## src/rtl/top_level_alternative.sv

```systemverilog
// Sequential unsigned calculator: add, subtract, multiply, compare with a
// level start / done handshake. Operands are captured on start, the result
// is registered on a 2W-bit output and held until the next operation.
// Build option: define TOP_LEVEL_ALT_FAST_MUL_EN for a single-cycle
// combinational multiplier instead of the default W-cycle shift-add.
module top_level_alternative #(
    parameter int unsigned width = 8
) (
    input  logic                 clock_i,
    input  logic                 reset_i,
    input  logic                 start_i,
    input  logic [width-1:0]     a_i,
    input  logic [width-1:0]     b_i,
    input  logic [1:0]           fct_i,
    output logic [2*width-1:0]   s_o,
    output logic                 signal_o
);

    localparam int unsigned RW = 2 * width;

    localparam logic [1:0] FCT_ADD = 2'b00;
    localparam logic [1:0] FCT_SUB = 2'b01;
    localparam logic [1:0] FCT_MUL = 2'b10;
    localparam logic [1:0] FCT_CMP = 2'b11;

    typedef enum logic [1:0] {
        IDLE = 2'b00,
        EXEC = 2'b01,
        DONE = 2'b10
    } state_t;

    state_t state_q, state_d;

    logic [1:0]       fct_q, fct_d;
    logic [RW-1:0]    s_q, s_d;
    logic             signal_q, signal_d;

    logic [RW-1:0]    a_ext;
    logic [RW-1:0]    b_ext;
    logic [RW-1:0]    cmp_res;

`ifdef TOP_LEVEL_ALT_FAST_MUL_EN
    logic [width-1:0] op_a_q, op_a_d;
    logic [width-1:0] op_b_q, op_b_d;
    logic [RW-1:0]    mul_res;

    assign a_ext   = {{width{1'b0}}, op_a_q};
    assign mul_res = a_ext * b_ext;
`else
    localparam int unsigned CW = (width > 1) ? $clog2(width) : 1;
    localparam logic [CW-1:0] CNT_LAST = CW'(width - 1);

    // Multiplicand is kept 2W wide and shifted left each step; the
    // multiplier shifts right so bit 0 always selects the next partial.
    logic [RW-1:0]    op_a_q, op_a_d;
    logic [width-1:0] op_b_q, op_b_d;
    logic [RW-1:0]    acc_q, acc_d;
    logic [CW-1:0]    cnt_q, cnt_d;
    logic [RW-1:0]    mul_sum;

    assign a_ext   = {{width{1'b0}}, op_a_q[width-1:0]};
    assign mul_sum = acc_q + (op_b_q[0] ? op_a_q : '0);
`endif

    assign b_ext = {{width{1'b0}}, op_b_q};

    // Unsigned compare flags: bit0 equal, bit1 greater, bit2 less
    always_comb begin
        cmp_res    = '0;
        cmp_res[0] = (op_a_q[width-1:0] == op_b_q);
        cmp_res[1] = (op_a_q[width-1:0] >  op_b_q);
        cmp_res[2] = (op_a_q[width-1:0] <  op_b_q);
    end

    // Next-state, operand capture and result computation
    always_comb begin
        state_d  = state_q;
        op_a_d   = op_a_q;
        op_b_d   = op_b_q;
        fct_d    = fct_q;
        s_d      = s_q;
        signal_d = 1'b0;
`ifndef TOP_LEVEL_ALT_FAST_MUL_EN
        acc_d    = acc_q;
        cnt_d    = cnt_q;
`endif
        case (state_q)
            IDLE: begin
                if (start_i) begin
`ifdef TOP_LEVEL_ALT_FAST_MUL_EN
                    op_a_d = a_i;
`else
                    op_a_d = {{width{1'b0}}, a_i};
                    acc_d  = '0;
                    cnt_d  = '0;
`endif
                    op_b_d  = b_i;
                    fct_d   = fct_i;
                    state_d = EXEC;
                end
            end
            EXEC: begin
                case (fct_q)
                    FCT_ADD: begin
                        s_d      = a_ext + b_ext;
                        state_d  = DONE;
                        signal_d = 1'b1;
                    end
                    FCT_SUB: begin
                        s_d      = a_ext - b_ext;
                        state_d  = DONE;
                        signal_d = 1'b1;
                    end
                    FCT_MUL: begin
`ifdef TOP_LEVEL_ALT_FAST_MUL_EN
                        s_d      = mul_res;
                        state_d  = DONE;
                        signal_d = 1'b1;
`else
                        acc_d  = mul_sum;
                        op_a_d = op_a_q << 1;
                        op_b_d = op_b_q >> 1;
                        cnt_d  = cnt_q + 1'b1;
                        // Only the completed product reaches the output
                        if (cnt_q == CNT_LAST) begin
                            s_d      = mul_sum;
                            state_d  = DONE;
                            signal_d = 1'b1;
                        end
`endif
                    end
                    FCT_CMP: begin
                        s_d      = cmp_res;
                        state_d  = DONE;
                        signal_d = 1'b1;
                    end
                    default: begin
                        state_d = IDLE;
                    end
                endcase
            end
            DONE: begin
                // Held start keeps the block parked here; no re-trigger
                signal_d = start_i;
                if (!start_i) begin
                    state_d = IDLE;
                end
            end
            default: begin
                state_d = IDLE;
            end
        endcase
    end

    // State and datapath registers, cleared asynchronously
    always_ff @(posedge clock_i or posedge reset_i) begin
        if (reset_i) begin
            state_q  <= IDLE;
            op_a_q   <= '0;
            op_b_q   <= '0;
            fct_q    <= '0;
            s_q      <= '0;
            signal_q <= 1'b0;
`ifndef TOP_LEVEL_ALT_FAST_MUL_EN
            acc_q    <= '0;
            cnt_q    <= '0;
`endif
        end else begin
            state_q  <= state_d;
            op_a_q   <= op_a_d;
            op_b_q   <= op_b_d;
            fct_q    <= fct_d;
            s_q      <= s_d;
            signal_q <= signal_d;
`ifndef TOP_LEVEL_ALT_FAST_MUL_EN
            acc_q    <= acc_d;
            cnt_q    <= cnt_d;
`endif
        end
    end

    assign s_o      = s_q;
    assign signal_o = signal_q;

endmodule

```

## config.mk

```make
export PLATFORM = asap7
export DESIGN_NAME = top_level_alternative
export DESIGN_NICKNAME = d
export VERILOG_FILES = /design/src/rtl/top_level_alternative.sv
export SDC_FILE = /design/constraint.sdc
export NUM_CORES = 1
export LEC_CHECK = 0
export BUFFER_PORTS_ARGS = -buffer_cell BUFx2_ASAP7_75t_R
export CORE_ASPECT_RATIO = 1.4
export CORE_MARGIN = 1
export CORE_UTILIZATION = 60
export CORNER = BC
export CTS_CLUSTER_DIAMETER = 25
export DETAILED_ROUTE_END_ITERATION = 16
export HOLD_SLACK_MARGIN = 10.0
export PLACE_DENSITY = 0.81
export SYNTH_ARGS = -nofsm -noshare
export SYNTH_HDL_FRONTEND = slang
export SYNTH_SLANG_ARGS = --single-unit
export TNS_END_PERCENT = 5
```

## constraint.sdc

```tcl
# times in ps, capacitances in fF
create_clock -name clock_i -period 620 [get_ports clock_i]
set_input_delay 62 -clock clock_i [delete_from_list [all_inputs] [get_ports clock_i]]
set_output_delay 62 -clock clock_i [all_outputs]
set_load 2 [all_outputs]
```

* After elaboration in Yosys (flattened, before gate mapping)
Cells that the tools add are included.
** Cells by class
- Add/sub/neg operators :: 4
- Order comparisons :: 2
- Eq/ne operators :: 12
- Muxes and demuxes :: 23
- Reductions and logical operators :: 8
** Operators by type and width (count)
- $mux W16 :: 6
- $pmux W16 S2 :: 2
- $pmux W16 S4 :: 1
- $add A16 B16 Y16 :: 1
- $mux W8 :: 2
- $pmux W8 S2 :: 1
- $add A8 B8 Y9 :: 1
- $sub A8 B8 Y9 :: 1
- $eq A8 B8 Y1 :: 1
- $gt A8 B8 Y1 :: 1
- $lt A8 B8 Y1 :: 1
- $ne A2 B2 Y1 const B :: 4
- $eq A2 B2 Y1 const B :: 3
- $mux W2 :: 3
- $mux W3 :: 2
- $pmux W2 S3 :: 1
- $pmux W3 S2 :: 1
- $reduce_and A3 Y1 :: 2
- $eq A2 B1 Y1 const B :: 2
- $logic_not A2 Y1 :: 2
- $pmux W1 S2 :: 2
- $pmux W2 S2 :: 1
- $reduce_and A2 Y1 :: 2
- $add A3 B1 Y3 const B :: 1
- other kinds (5) :: 5
** Word-level totals
- Register bits after elaboration :: 64
- Output and inout bits :: 17
- Logic and storage cells :: 57

* Longest topological paths before layout
Gate-level depths: netlist (run 1).
- Word-level depth :: 4
- Depth in mapped cells :: 13
- Gate-level depth less buffers :: 12

* Worst setup path after synthesis (run 1)
No wires, ideal clock.
- Path kind :: register to register
- From :: register op_b_q[0]
- To :: register s_q[14], in the netlist s_o[14]
- Setup time :: 14.7 ps
- Arrival time :: 326.2 ps
- Data required time :: 605.3 ps
- Setup slack :: 279.1 ps
- Cell stages (with the launch flop) :: 14
- Path buffers :: 3
- Clock period less this slack :: 340.9 ps
- Cell sequence :: DFFASRHQNx1 > BUFx2 > BUFx2 > BUFx2 > OR2x2 > FAx1 > INVx1 > AO21x1 > AO21x1 > OA21x2 > OA211x2 > OR2x6 > AND4x1 > OA31x2
** On the way
- Longest elaborated chain between the ends :: 4
- Elaborated cells on any way between the ends :: 5
- Classes of those cells :: 2 x add/sub; 3 x mux
** RTL lines
- from (decl) :: RTL line 56 : logic [width-1:0] op_b_q, op_b_d;
- from (signal assigned) :: RTL line 171 : op_b_q <= op_b_d;
- $mux W16 :: RTL line 62 : assign mul_sum = acc_q + (op_b_q[0] ? op_a_q : '0);
- $add A16 B16 Y16 :: RTL line 62
- $mux W16 :: RTL line 125 : if (cnt_q == CNT_LAST) begin
- $pmux W16 S4 * :: RTL line 103 : case (fct_q)
- to (signal assigned) :: RTL line 162 : s_q <= '0;
- to (signal assigned) :: RTL line 173 : s_q <= s_d;
- to (decl) :: RTL line 35 : logic [RW-1:0] s_q, s_d;
Every way passes the cells marked *; elsewhere a longest branch is shown, timed or not. The select of a mux whose other input is x is not followed.
A chain may end at the register's enable or synchronous reset.

* Worst setup path after layout (run 1)
- From :: register fct_q[0]
- To :: register op_a_q[5]
** On the way
- Longest elaborated chain between the ends :: 3
** RTL lines
- from (decl) :: RTL line 34 : logic [1:0] fct_q, fct_d;
- from (signal assigned) :: RTL line 172 : fct_q <= fct_d;
- $eq A2 B2 Y1 :: RTL line 103
- $ne A2 B2 Y1 (no line)
- $reduce_and A3 Y1 (no line)
- to (signal assigned) :: RTL line 170 : op_a_q <= op_a_d;
- to (decl) :: RTL line 55 : logic [RW-1:0] op_a_q, op_a_d;
No other way between the ends.

==> results of run 1 <==
==> layout by cell type, fill, tap and decap left out, drive strengths merged, types with 16 or more instances in the layout <==
cell / netlist / routed
INV: 64 / 69
DFFASRHQN: 64 / 64
TIEHI: 1 / 64
BUF: 53 / 48
XNOR2: 41 / 41
NAND2: 40 / 40
OR3: 28 / 28
AO21: 27 / 27
OA21: 24 / 24
AOI21: 23 / 23
MAJ: 22 / 22
OA211: 22 / 22
NOR2: 21 / 21
OR2: 18 / 18
OAI22: 16 / 16
AND2: 16 / 16
==> registers in the layout (all words and copies together) (netlist names) <==
signal / count
acc_q: 16
cnt_q: 3
fct_q: 2
op_a_q: 16
op_b_q: 8
s_o: 16
signal_o: 1
state_q: 2
==> path summary, 6_finish.rpt <==
path / to / startpoint / cells past startpoint
max in group asynchronous: acc_q[4] / reset_i / 2
max: op_a_q[5] / fct_q[0] / 5
max reg2reg: op_a_q[5] / fct_q[0] / 5
min reg2reg: s_o[12] / s_o[12] / 1
min: op_a_q[0] / a_i[0] / 2
min in group asynchronous: acc_q[13] / reset_i / 2
==> worst register-to-register path, stage by stage, from the launching register on <==
cell	delay, ps
DFFASRHQNx1	77
NAND2x1	64
OR2x2	56
NAND2x1	70
OA211x2	66
AOI21x1	10
==> per-stage QoR <==
step | std cells | hold WS, ps | area [µm²] | utilization [%]
detailed placement | 733 | 38.6 | 83.0 | 65.2
floorplan | 650 | 37.2 | 81.6 | -
global route | 748 | 24.0 | 84.4 | 66.3
global placement | 733 | 38.4 | 83.0 | 65.2
CTS | 748 | 26.3 | 84.4 | 66.3
finish | 748 | 26.6 | 84.4 | 66.3
==> cell families (layout without fill, tap and decap cells) <==
group / count (synthesis) / after routing
AO/OA/AOI/OAI: 163 / 163
XOR/XNOR: 50 / 50
adder cells (fa/ha/maj): 26 / 26
buffers and inverters: 117 / 117
flip-flops: 64 / 64
other: 1 / 64
AND/OR/NAND/NOR: 166 / 166
==> power by group through the flow <==
stage | registers (µW) | logic (µW) | clock network [µW]
after floorplan | 263 | 864 | 0
after global placement | 344 | 836 | 0
final | 343 | 852 | 102
after global routing | 349 | 882 | 107
after CTS | 343 | 848 | 102
after detailed placement | 346 | 846 | 0
==> per-layer routing <==
metal	track usage (%)	wire length, µm	vias to the layer above	part of all wire (%)
M2	21.1	492	3176	32
M1	-	-	2063	-
M4	1.70	112	46	7.2
M6	0	0	0	0
M7	0	0	-	0
M3	24.6	910	290	58
M5	3.36	42	0	2.7
==> layout make-up <==
| type | instances | area, µm² |
|---|---|---|
| fillers | 691 | 42.8 |
| clock buffers | 10 | 0.991 |
| inverters | 64 | 2.86 |
| multi-input cells | 405 | 47.4 |
| repair buffers | 38 | 2.78 |
| clock inverters | 5 | 0.408 |
| tie cells | 64 | 2.80 |
| well taps | 98 | 2.86 |
| flip-flops and latches | 64 | 24.3 |
==> reports/results.ini, run 1 <==
[clock_network]
clock_latency_ps=48
clk_pin_slew_ps=17
ctsRootBufferMaster=BUFx4
cts_sinks=64
cts_hold_buf=0
cts_buffers=9
cts_htree_levels=3
clk_path_buf_depth=2
cts_resized=0
cts_tree=done
postCtsSetupBuffers=0

[synth]
yosysWarnings=1
yosys.area.top_type_share_pct=30.8
synth_flop_cell=DFFASRHQNx1
netlist-cell-type-count=47
synth_area_um2=78.8
yosys.cell_count.top_type=DFFASRHQNx1
synth_seq_area_share_pct=30.8
synth_common_cells=64 x DFFASRHQNx1, 62 x INVx1, 40 x NAND2x1, 35 x BUFx2, 32 x XNOR2x2
syn_area_per_cell_um2=0.134
synth_xor_xnor_area_share_pct=10.3
synth.area.top_cells=DFFASRHQNx1 31%, XNOR2x2 6.5%, NAND2x1 4.4%
synthAdderAreaFrac_pct=4.70
synthArstFlopShare_pct=100
ys_seq_elements=64
yosys.area_share.simple_pct=19.7
synth-compound-area-share_pct=25.4
syn_inst=587
synth_comb_area_leader=compound AO/OA/AOI/OAI gates
synth.largest_area_cell=DFFASRHQNx1

[job]
cap_viol_max_count=0

[global_route]
grt_pass1_wl_mm=2.48
grt_max_degree=65
overflow=0
grt_pass1_vias=5122
grtUsageTotal_pct=10.6

[worst_setup_path]
path_cells=NAND2x1 > OR2x2 > NAND2x1 > OA211x2 > AOI21x1
cpPeakStageDelay_ps=77
crit_required_ps=653
rrSetupSlack_ps=263
cpMaxStageDelayCell=DFFASRHQNx1
path_max_fanout=28
crit_top_cell=NAND2x1
startpoint_type=register
end_kind=register
critPathBufInv=0
arrival_ps=390
worstSetupPathType=reg -> reg
path_delay_family=simple AND/OR/NAND/NOR gates

[sta]
fin_crit_ps=357
fin_skew_ps=3.36
setup_viol_count_final=0
slew_violations=0
worst_slew_pin_slew_ps=228
hold_viol=0
rsz0062_at_grt=false
setup_slack_ps=263
finalCritPeriodShare_pct=57.6
relSlewSlack_pct=28.8
fmax_mhz=2800
tns_ps=0

[outcome]
outcome=complete, no violations

[placed_design]
port_buffers=37
hpwl_mm=1.15
place_ws_ps=269
place.gp.congestion=0.552

[detailed_routing]
drtIter0Drc=186
wl_per_cell_um=2.08
vias=5575
routed_wl_mm=1.56
drc_errors=0
drtAntennaViolNets=0
first_pass_iters=4
vias_per_cell=7.45

[die]
dieWidth_um=11.7
core_area_um2=127
start_util_pct=62.0
rows=49
floorplan.io_pins=38
die_y_um=15.6
die_area_um2=182

[power]
seqPwrFrac_pct=26.5
intPower_uw=704
power.switching_uw=592
power_leakage_uw=0.0455
clock_power_share_pct=7.8
finalPower_uw=1300
p_per_area_mw_per_mm2=15400
ir_drop_mv=4.14
combPwrFrac_pct=65.7
switching_share_pct=45.7

[layout]
diodes=0
drive_gt1_share_pct=32.8
area_delta_synth_final_pct=6.99
finalNetCount=671

[hold_path]
hold_class=in -> reg

Power figures use the tool's default switching activity.
==> run 2, diff against run 1 <==
- ABC_AREA: unset -> 1
- clock period: 620 -> 350 ps (I/O delays scaled with it)
==> run 2 against run 1 <==
  * Count of clock-buffer cells in the layout grew 3
  * Via count fell by 2.6%
  * Largest cell class unchanged
  * Synthesized area down 2.1%
  * Synthesized cell count is 5.3% higher
  * Power is 61% higher
  * Final cell count grew 10%
==> reports/results.ini, run 2 <==
[global_route]
grtUsageTotal_pct=10.9
grt_pass1_wl_mm=2.55
grt_max_degree=65
overflow=0
grt_pass1_vias=5370

[detailed_routing]
drtIter0Drc=46
route.m3.wl_um=927
vias=5428
top_layer=M5
routed_wl_mm=1.52
drt-m2-wl_um=471
vias_per_cell=6.57
dr_wl_m4_um=88
first_pass_iters=3
wl_per_cell_um=1.85
drtAntennaViolNets=0
drc_errors=0

[worst_setup_path]
path_delay_family=buffers and inverters
cpPeakStageDelay_ps=55
cp.depth=8
startpoint_type=register
path_max_fanout=26
critPathBufInv=3
cpMaxStageDelayCell=INVx1
crit_top_cell=INVx1
crit_required_ps=393
worstSetupPathType=reg -> reg
rrSetupSlack_ps=61
arrival_ps=332
end_kind=register
r2r_cells=8
path_cells=BUFx3 > INVx1 > NOR2x1 > AND2x4 > NOR2x2 > INVx1 > OA211x2 > AO21x1
rr_startpoint=state_q[1]
r2r-end=op_a_q[4]

[synth]
yosys.cell_count.top_type=INVx1
synth_area_um2=77.2
ys_seq_elements=64
syn_area_per_cell_um2=0.125
synth.area.top_cells=DFFASRHQNx1 31%, NOR2x1 8.3%, AOI21x1 7.4%
synthArstFlopShare_pct=100
yosys.area.top_type_share_pct=31.4
synth_common_cells=122 x INVx1, 73 x NOR2x1, 64 x DFFASRHQNx1, 50 x NAND2x1, 49 x AOI21x1
synth.largest_area_cell=DFFASRHQNx1
synth_seq_area_share_pct=31.4
netlist-cell-type-count=39
syn_inst=618
yosysWarnings=1
synth_flop_cell=DFFASRHQNx1

[placed_design]
dpl_cell_area_um2=84.1
placed_cells=803
place.gp.congestion=0.574
port_buffers=37
hpwl_mm=1.23

[clock_network]
cts_sinks=64
clk_pin_slew_ps=17
cts_buffers=9
ctsRootBufferMaster=BUFx4
cts_htree_levels=3
clock_latency_ps=47
clk_path_buf_depth=2
cts_tree=done

[sta]
tns_ps=0
fmax_mhz=3460
worst_slew_pin_slew_ps=223
rsz0062_at_grt=false
fin_crit_ps=289
slew_violations=0
setup_viol_count_final=0
relSlewSlack_pct=30.3
hold_viol=0
fin_skew_ps=3.01
finalCritPeriodShare_pct=82.6
whs_ps=12.5

[die]
core_area_um2=126
rows=49
dieWidth_um=11.6
start_util_pct=61.1
floorplan.io_pins=38
die_y_um=15.4
die_area_um2=179

[layout]
final_cell_mix=121 x INVx1, 73 x NOR2x1, 64 x DFFASRHQNx1, 64 x TIEHIx1, 50 x NAND2x1
fin_cells=826
drive_gt1_share_pct=22.7
area_delta_synth_final_pct=12.1
diodes=0
finalNetCount=748
final_common_cell=INVx1
finish.instance_area_um2=86.6

[hold_path]
hold_end=op_b_q[7]
hold_depth=3
hp-start=b_i[7]
hold_class=in -> reg

[job]
cap_viol_max_count=0

[power]
finalPower_uw=2090
ir_drop_mv=6.53
p_per_area_mw_per_mm2=24100
power_leakage_uw=0.0444

[outcome]
outcome=complete, no violations

run 2: cell types whose count changed after synthesis, moves of 15 or more:
cell	previous run	this run
AO21x1	27	46
AOI21x1	23	49
BUFx2	35	12
INVx1	62	122
MAJx2	22	4
NOR2x1	21	73
OAI21x1	7	45
OAI22x1	16	1
OR2x2	16	1
OR3x1	27	1
XNOR2x2	32	1
XOR2x2	9	30
run 2: final cells by class:
cell class / count / area [µm²]
Tap cell: 98 / 2.86
Multi-Input combinational cell: 410 / 45.5
Clock buffer: 13 / 1.79
Timing Repair Buffer: 50 / 3.73
Fill cell: 714 / 39.8
Inverter: 124 / 5.47
Tie cell: 64 / 2.80
Sequential cell: 64 / 24.3
Clock inverter: 3 / 0.233
run 2: logic make-up after synthesis:
| kind of cell | count (synthesis) | synth area share [%] |
|---|---|---|
| AO/OA/AOI/OAI | 195 | 28.4 |
| XOR/XNOR | 32 | 6.66 |
| adder cells (fa/ha/maj) | 8 | 1.74 |
| buffers and inverters | 143 | 9.67 |
| flip-flops | 64 | 31.4 |
| other | 1 | 0.0566 |
| AND/OR/NAND/NOR | 175 | 22.1 |
run 2: worst max path at each step:
stage	endpoint	startpoint	slack, ps
floorplan	s_o[10]	op_b_q[0]	96
global placement	op_b_q[4]	state_q[1]	73
detailed placement	op_a_q[3]	state_q[1]	69
CTS	op_a_q[3]	state_q[1]	65
global route	op_a_q[4]	state_q[1]	51
finish	op_a_q[4]	state_q[1]	61
run 2: what timing repair did:
| action | 4_1_cts | 5_1_grt |
|---|---|---|
| setup buffers | 0 | 0 |
| setup endpoints to repair | 0 | 0 |
| hold endpoints to repair | 4 | 3 |
| resized for setup | 0 | 0 |
| hold buffers | 4 | 3 |
run 2: worst register-to-register path, stage by stage (launching register included):
cell and delay (ps):
DFFASRHQNx1 41, BUFx3 23, INVx1 15, NOR2x1 24, AND2x4 38, NOR2x2 14
INVx1 55, OA211x2 59, AO21x1 17
run 2: per-stage QoR:
stage | utilization (%) | setup slack [ps]
after CTS | 68.3 | 64.9
after global routing | 68.5 | 51.1
after detailed placement | 66.5 | 69.3
after floorplan | - | 95.6
after global placement | 66.5 | 73.2
final | 68.5 | 61.0
run 2: where the power goes:
group	switching (µW)	internal, µW	total, µW
registers	109	384	493
clock network	105	136	241
logic	805	549	1350
total	1020	1070	2090
run 2: metal layers:
metal / vias up / global-route usage [%]
M2: 3053 / 19.8
M7: - / 0
M5: 0 / 2.82
M4: 39 / 2.05
M1: 2117 / -
M3: 219 / 27.3
M6: 0 / 0
==> run 3, diff against run 2 <==
- clock period: 350 -> 298 ps (I/O delays scaled with it)
==> run 3 against run 2 <==
  * Critical path depth is 4 higher
  * Wire length is 3.4% higher
  * Final cell count is 0.97% higher
  * Hold slack better by 2.7 ps
  * Power is 17% higher
  * Critical path type unchanged
  * Register-to-register slack worse by 35 ps
  * Global-route usage is 0.13 points higher
  * Non-clock buffer count is 9 higher
  * Largest cell class unchanged
  * Sequential power is 16% higher
  * Largest power group unchanged
==> reports/results.ini, run 3 (synthesis gave the netlist of run 2 again) <==
[clock_network]
cts_tree=done
cts_hold_buf=10
clk_path_buf_depth=2
cts_buffers=9
cts_htree_levels=3
clock_latency_ps=47
ctsRootBufferMaster=BUFx4
postCtsSetupBuffers=0
cts_sinks=64
cts_resized=0
clk_pin_slew_ps=16

[detailed_routing]
wl_per_cell_um=1.89
routed_wl_mm=1.58
drt-m2-wl_um=459
first_pass_iters=3
dr_wl_m4_um=95
drtIter0Drc=95
drtAntennaViolNets=0
drc_errors=0
vias_per_cell=6.65
top_layer=M5
route.m3.wl_um=974
vias=5543

[worst_setup_path]
path_delay_family=simple AND/OR/NAND/NOR gates
crit_top_cell=NOR2x1
end_kind=register
crit_required_ps=330
critPathBufInv=3
cpMaxStageDelayCell=DFFASRHQNx1
path_cells=BUFx6f > BUFx3 > NOR2x1 > XOR2x2 > INVx1 > OAI21x1 > NAND2x1 > NOR2x1 > NOR2x1 > NOR2x1 > OAI21x1 > AOI21x1
worstSetupPathType=reg -> reg
arrival_ps=304
cpPeakStageDelay_ps=50
startpoint_type=register
path_max_fanout=10

[sta]
tns_ps=0
relSlewSlack_pct=30.4
hold_viol=0
finalCritPeriodShare_pct=91.2
setup_viol_count_final=0
whs_ps=15.2
fmax_mhz=3680
worst_slew_pin_slew_ps=223
fin_skew_ps=3.11
fin_crit_ps=272
rsz0062_at_grt=false
slew_violations=0

[global_route]
grt_max_degree=65
grt_pass1_vias=5462
overflow=0
grt_pass1_wl_mm=2.55
grtUsageTotal_pct=11.0

[placed_design]
place.gp.congestion=0.581
dpl_cell_area_um2=84.7
hpwl_mm=1.29
port_buffers=37
placed_cells=809

[layout]
finish.instance_area_um2=87.0
final_common_cell=INVx1
final_cell_mix=121 x INVx1, 73 x NOR2x1, 64 x DFFASRHQNx1, 64 x TIEHIx1, 50 x NAND2x1
diodes=0
drive_gt1_share_pct=23.5
fin_cells=834
finalNetCount=757
area_delta_synth_final_pct=12.7

[die]
die_area_um2=179
start_util_pct=61.1
rows=49
dieWidth_um=11.6
floorplan.io_pins=38
die_y_um=15.4
core_area_um2=126

[job]
cap_viol_max_count=0

[power]
p_per_area_mw_per_mm2=28000
power_leakage_uw=0.0446
ir_drop_mv=6.95

[hold_path]
hold_class=in -> reg

[outcome]
outcome=complete, no violations

==> run 3: changes by cell type in the layout (fill, tap and decap cells not counted), sizes merged <==
cell  previous run  this run
BUF             63        72
INV            127       126
==> run 3: worst paths after layout <==
kind / end / slack (ps) / from / cells past startpoint
worst max-delay path: s_o[12] / 26 / op_b_q[0] / 12
worst min-delay path: op_b_q[5] / 15 / b_i[5] / 3
worst max register to register: s_o[12] / 26 / op_b_q[0] / 12
worst min register to register: acc_q[15] / 39 / acc_q[15] / 1
max in group asynchronous: s_o[15] / 226 / reset_i / 2
min in group asynchronous: signal_o / 27 / reset_i / 2
==> run 3: worst min-delay path, cell delays in order <==
cell and delay (ps):
BUFx2 11, OA211x2 21, AO21x1 13
==> run 3: where the power goes <==
part	internal, µW	leakage (µW)	switching [µW]
clock network	122	0.00127	117
registers	452	0.00704	118
logic	664	0.0363	963
total	1240	0.0446	1200
==> run 3: area by class of cell <==
class	instances	area, µm²
inverter	124	5.47
clock buffer	13	1.47
fill	674	39.4
clock inverter	2	0.160
multi-input combinational	410	45.5
timing repair buffer	59	4.53
tie	64	2.80
tap	98	2.86
sequential	64	24.3
==> run 3: metrics by stage <==
step	util [%]	total power (µW)	setup WS (ps)
after floorplan	-	2010	43.6
final	68.8	2440	26.4
after global placement	66.9	2170	39.1
after CTS	68.8	2430	27.5
after detailed placement	66.9	2190	30.8
after global routing	68.8	2520	16.9
==> run 3: metal layers <==
metal  global-route usage, %  up-vias
M6                         0        0
M2                      18.7     3089
M7                         0        -
M1                         -     2133
M3                      28.5      274
M5                      3.15        0
M4                      2.07       47
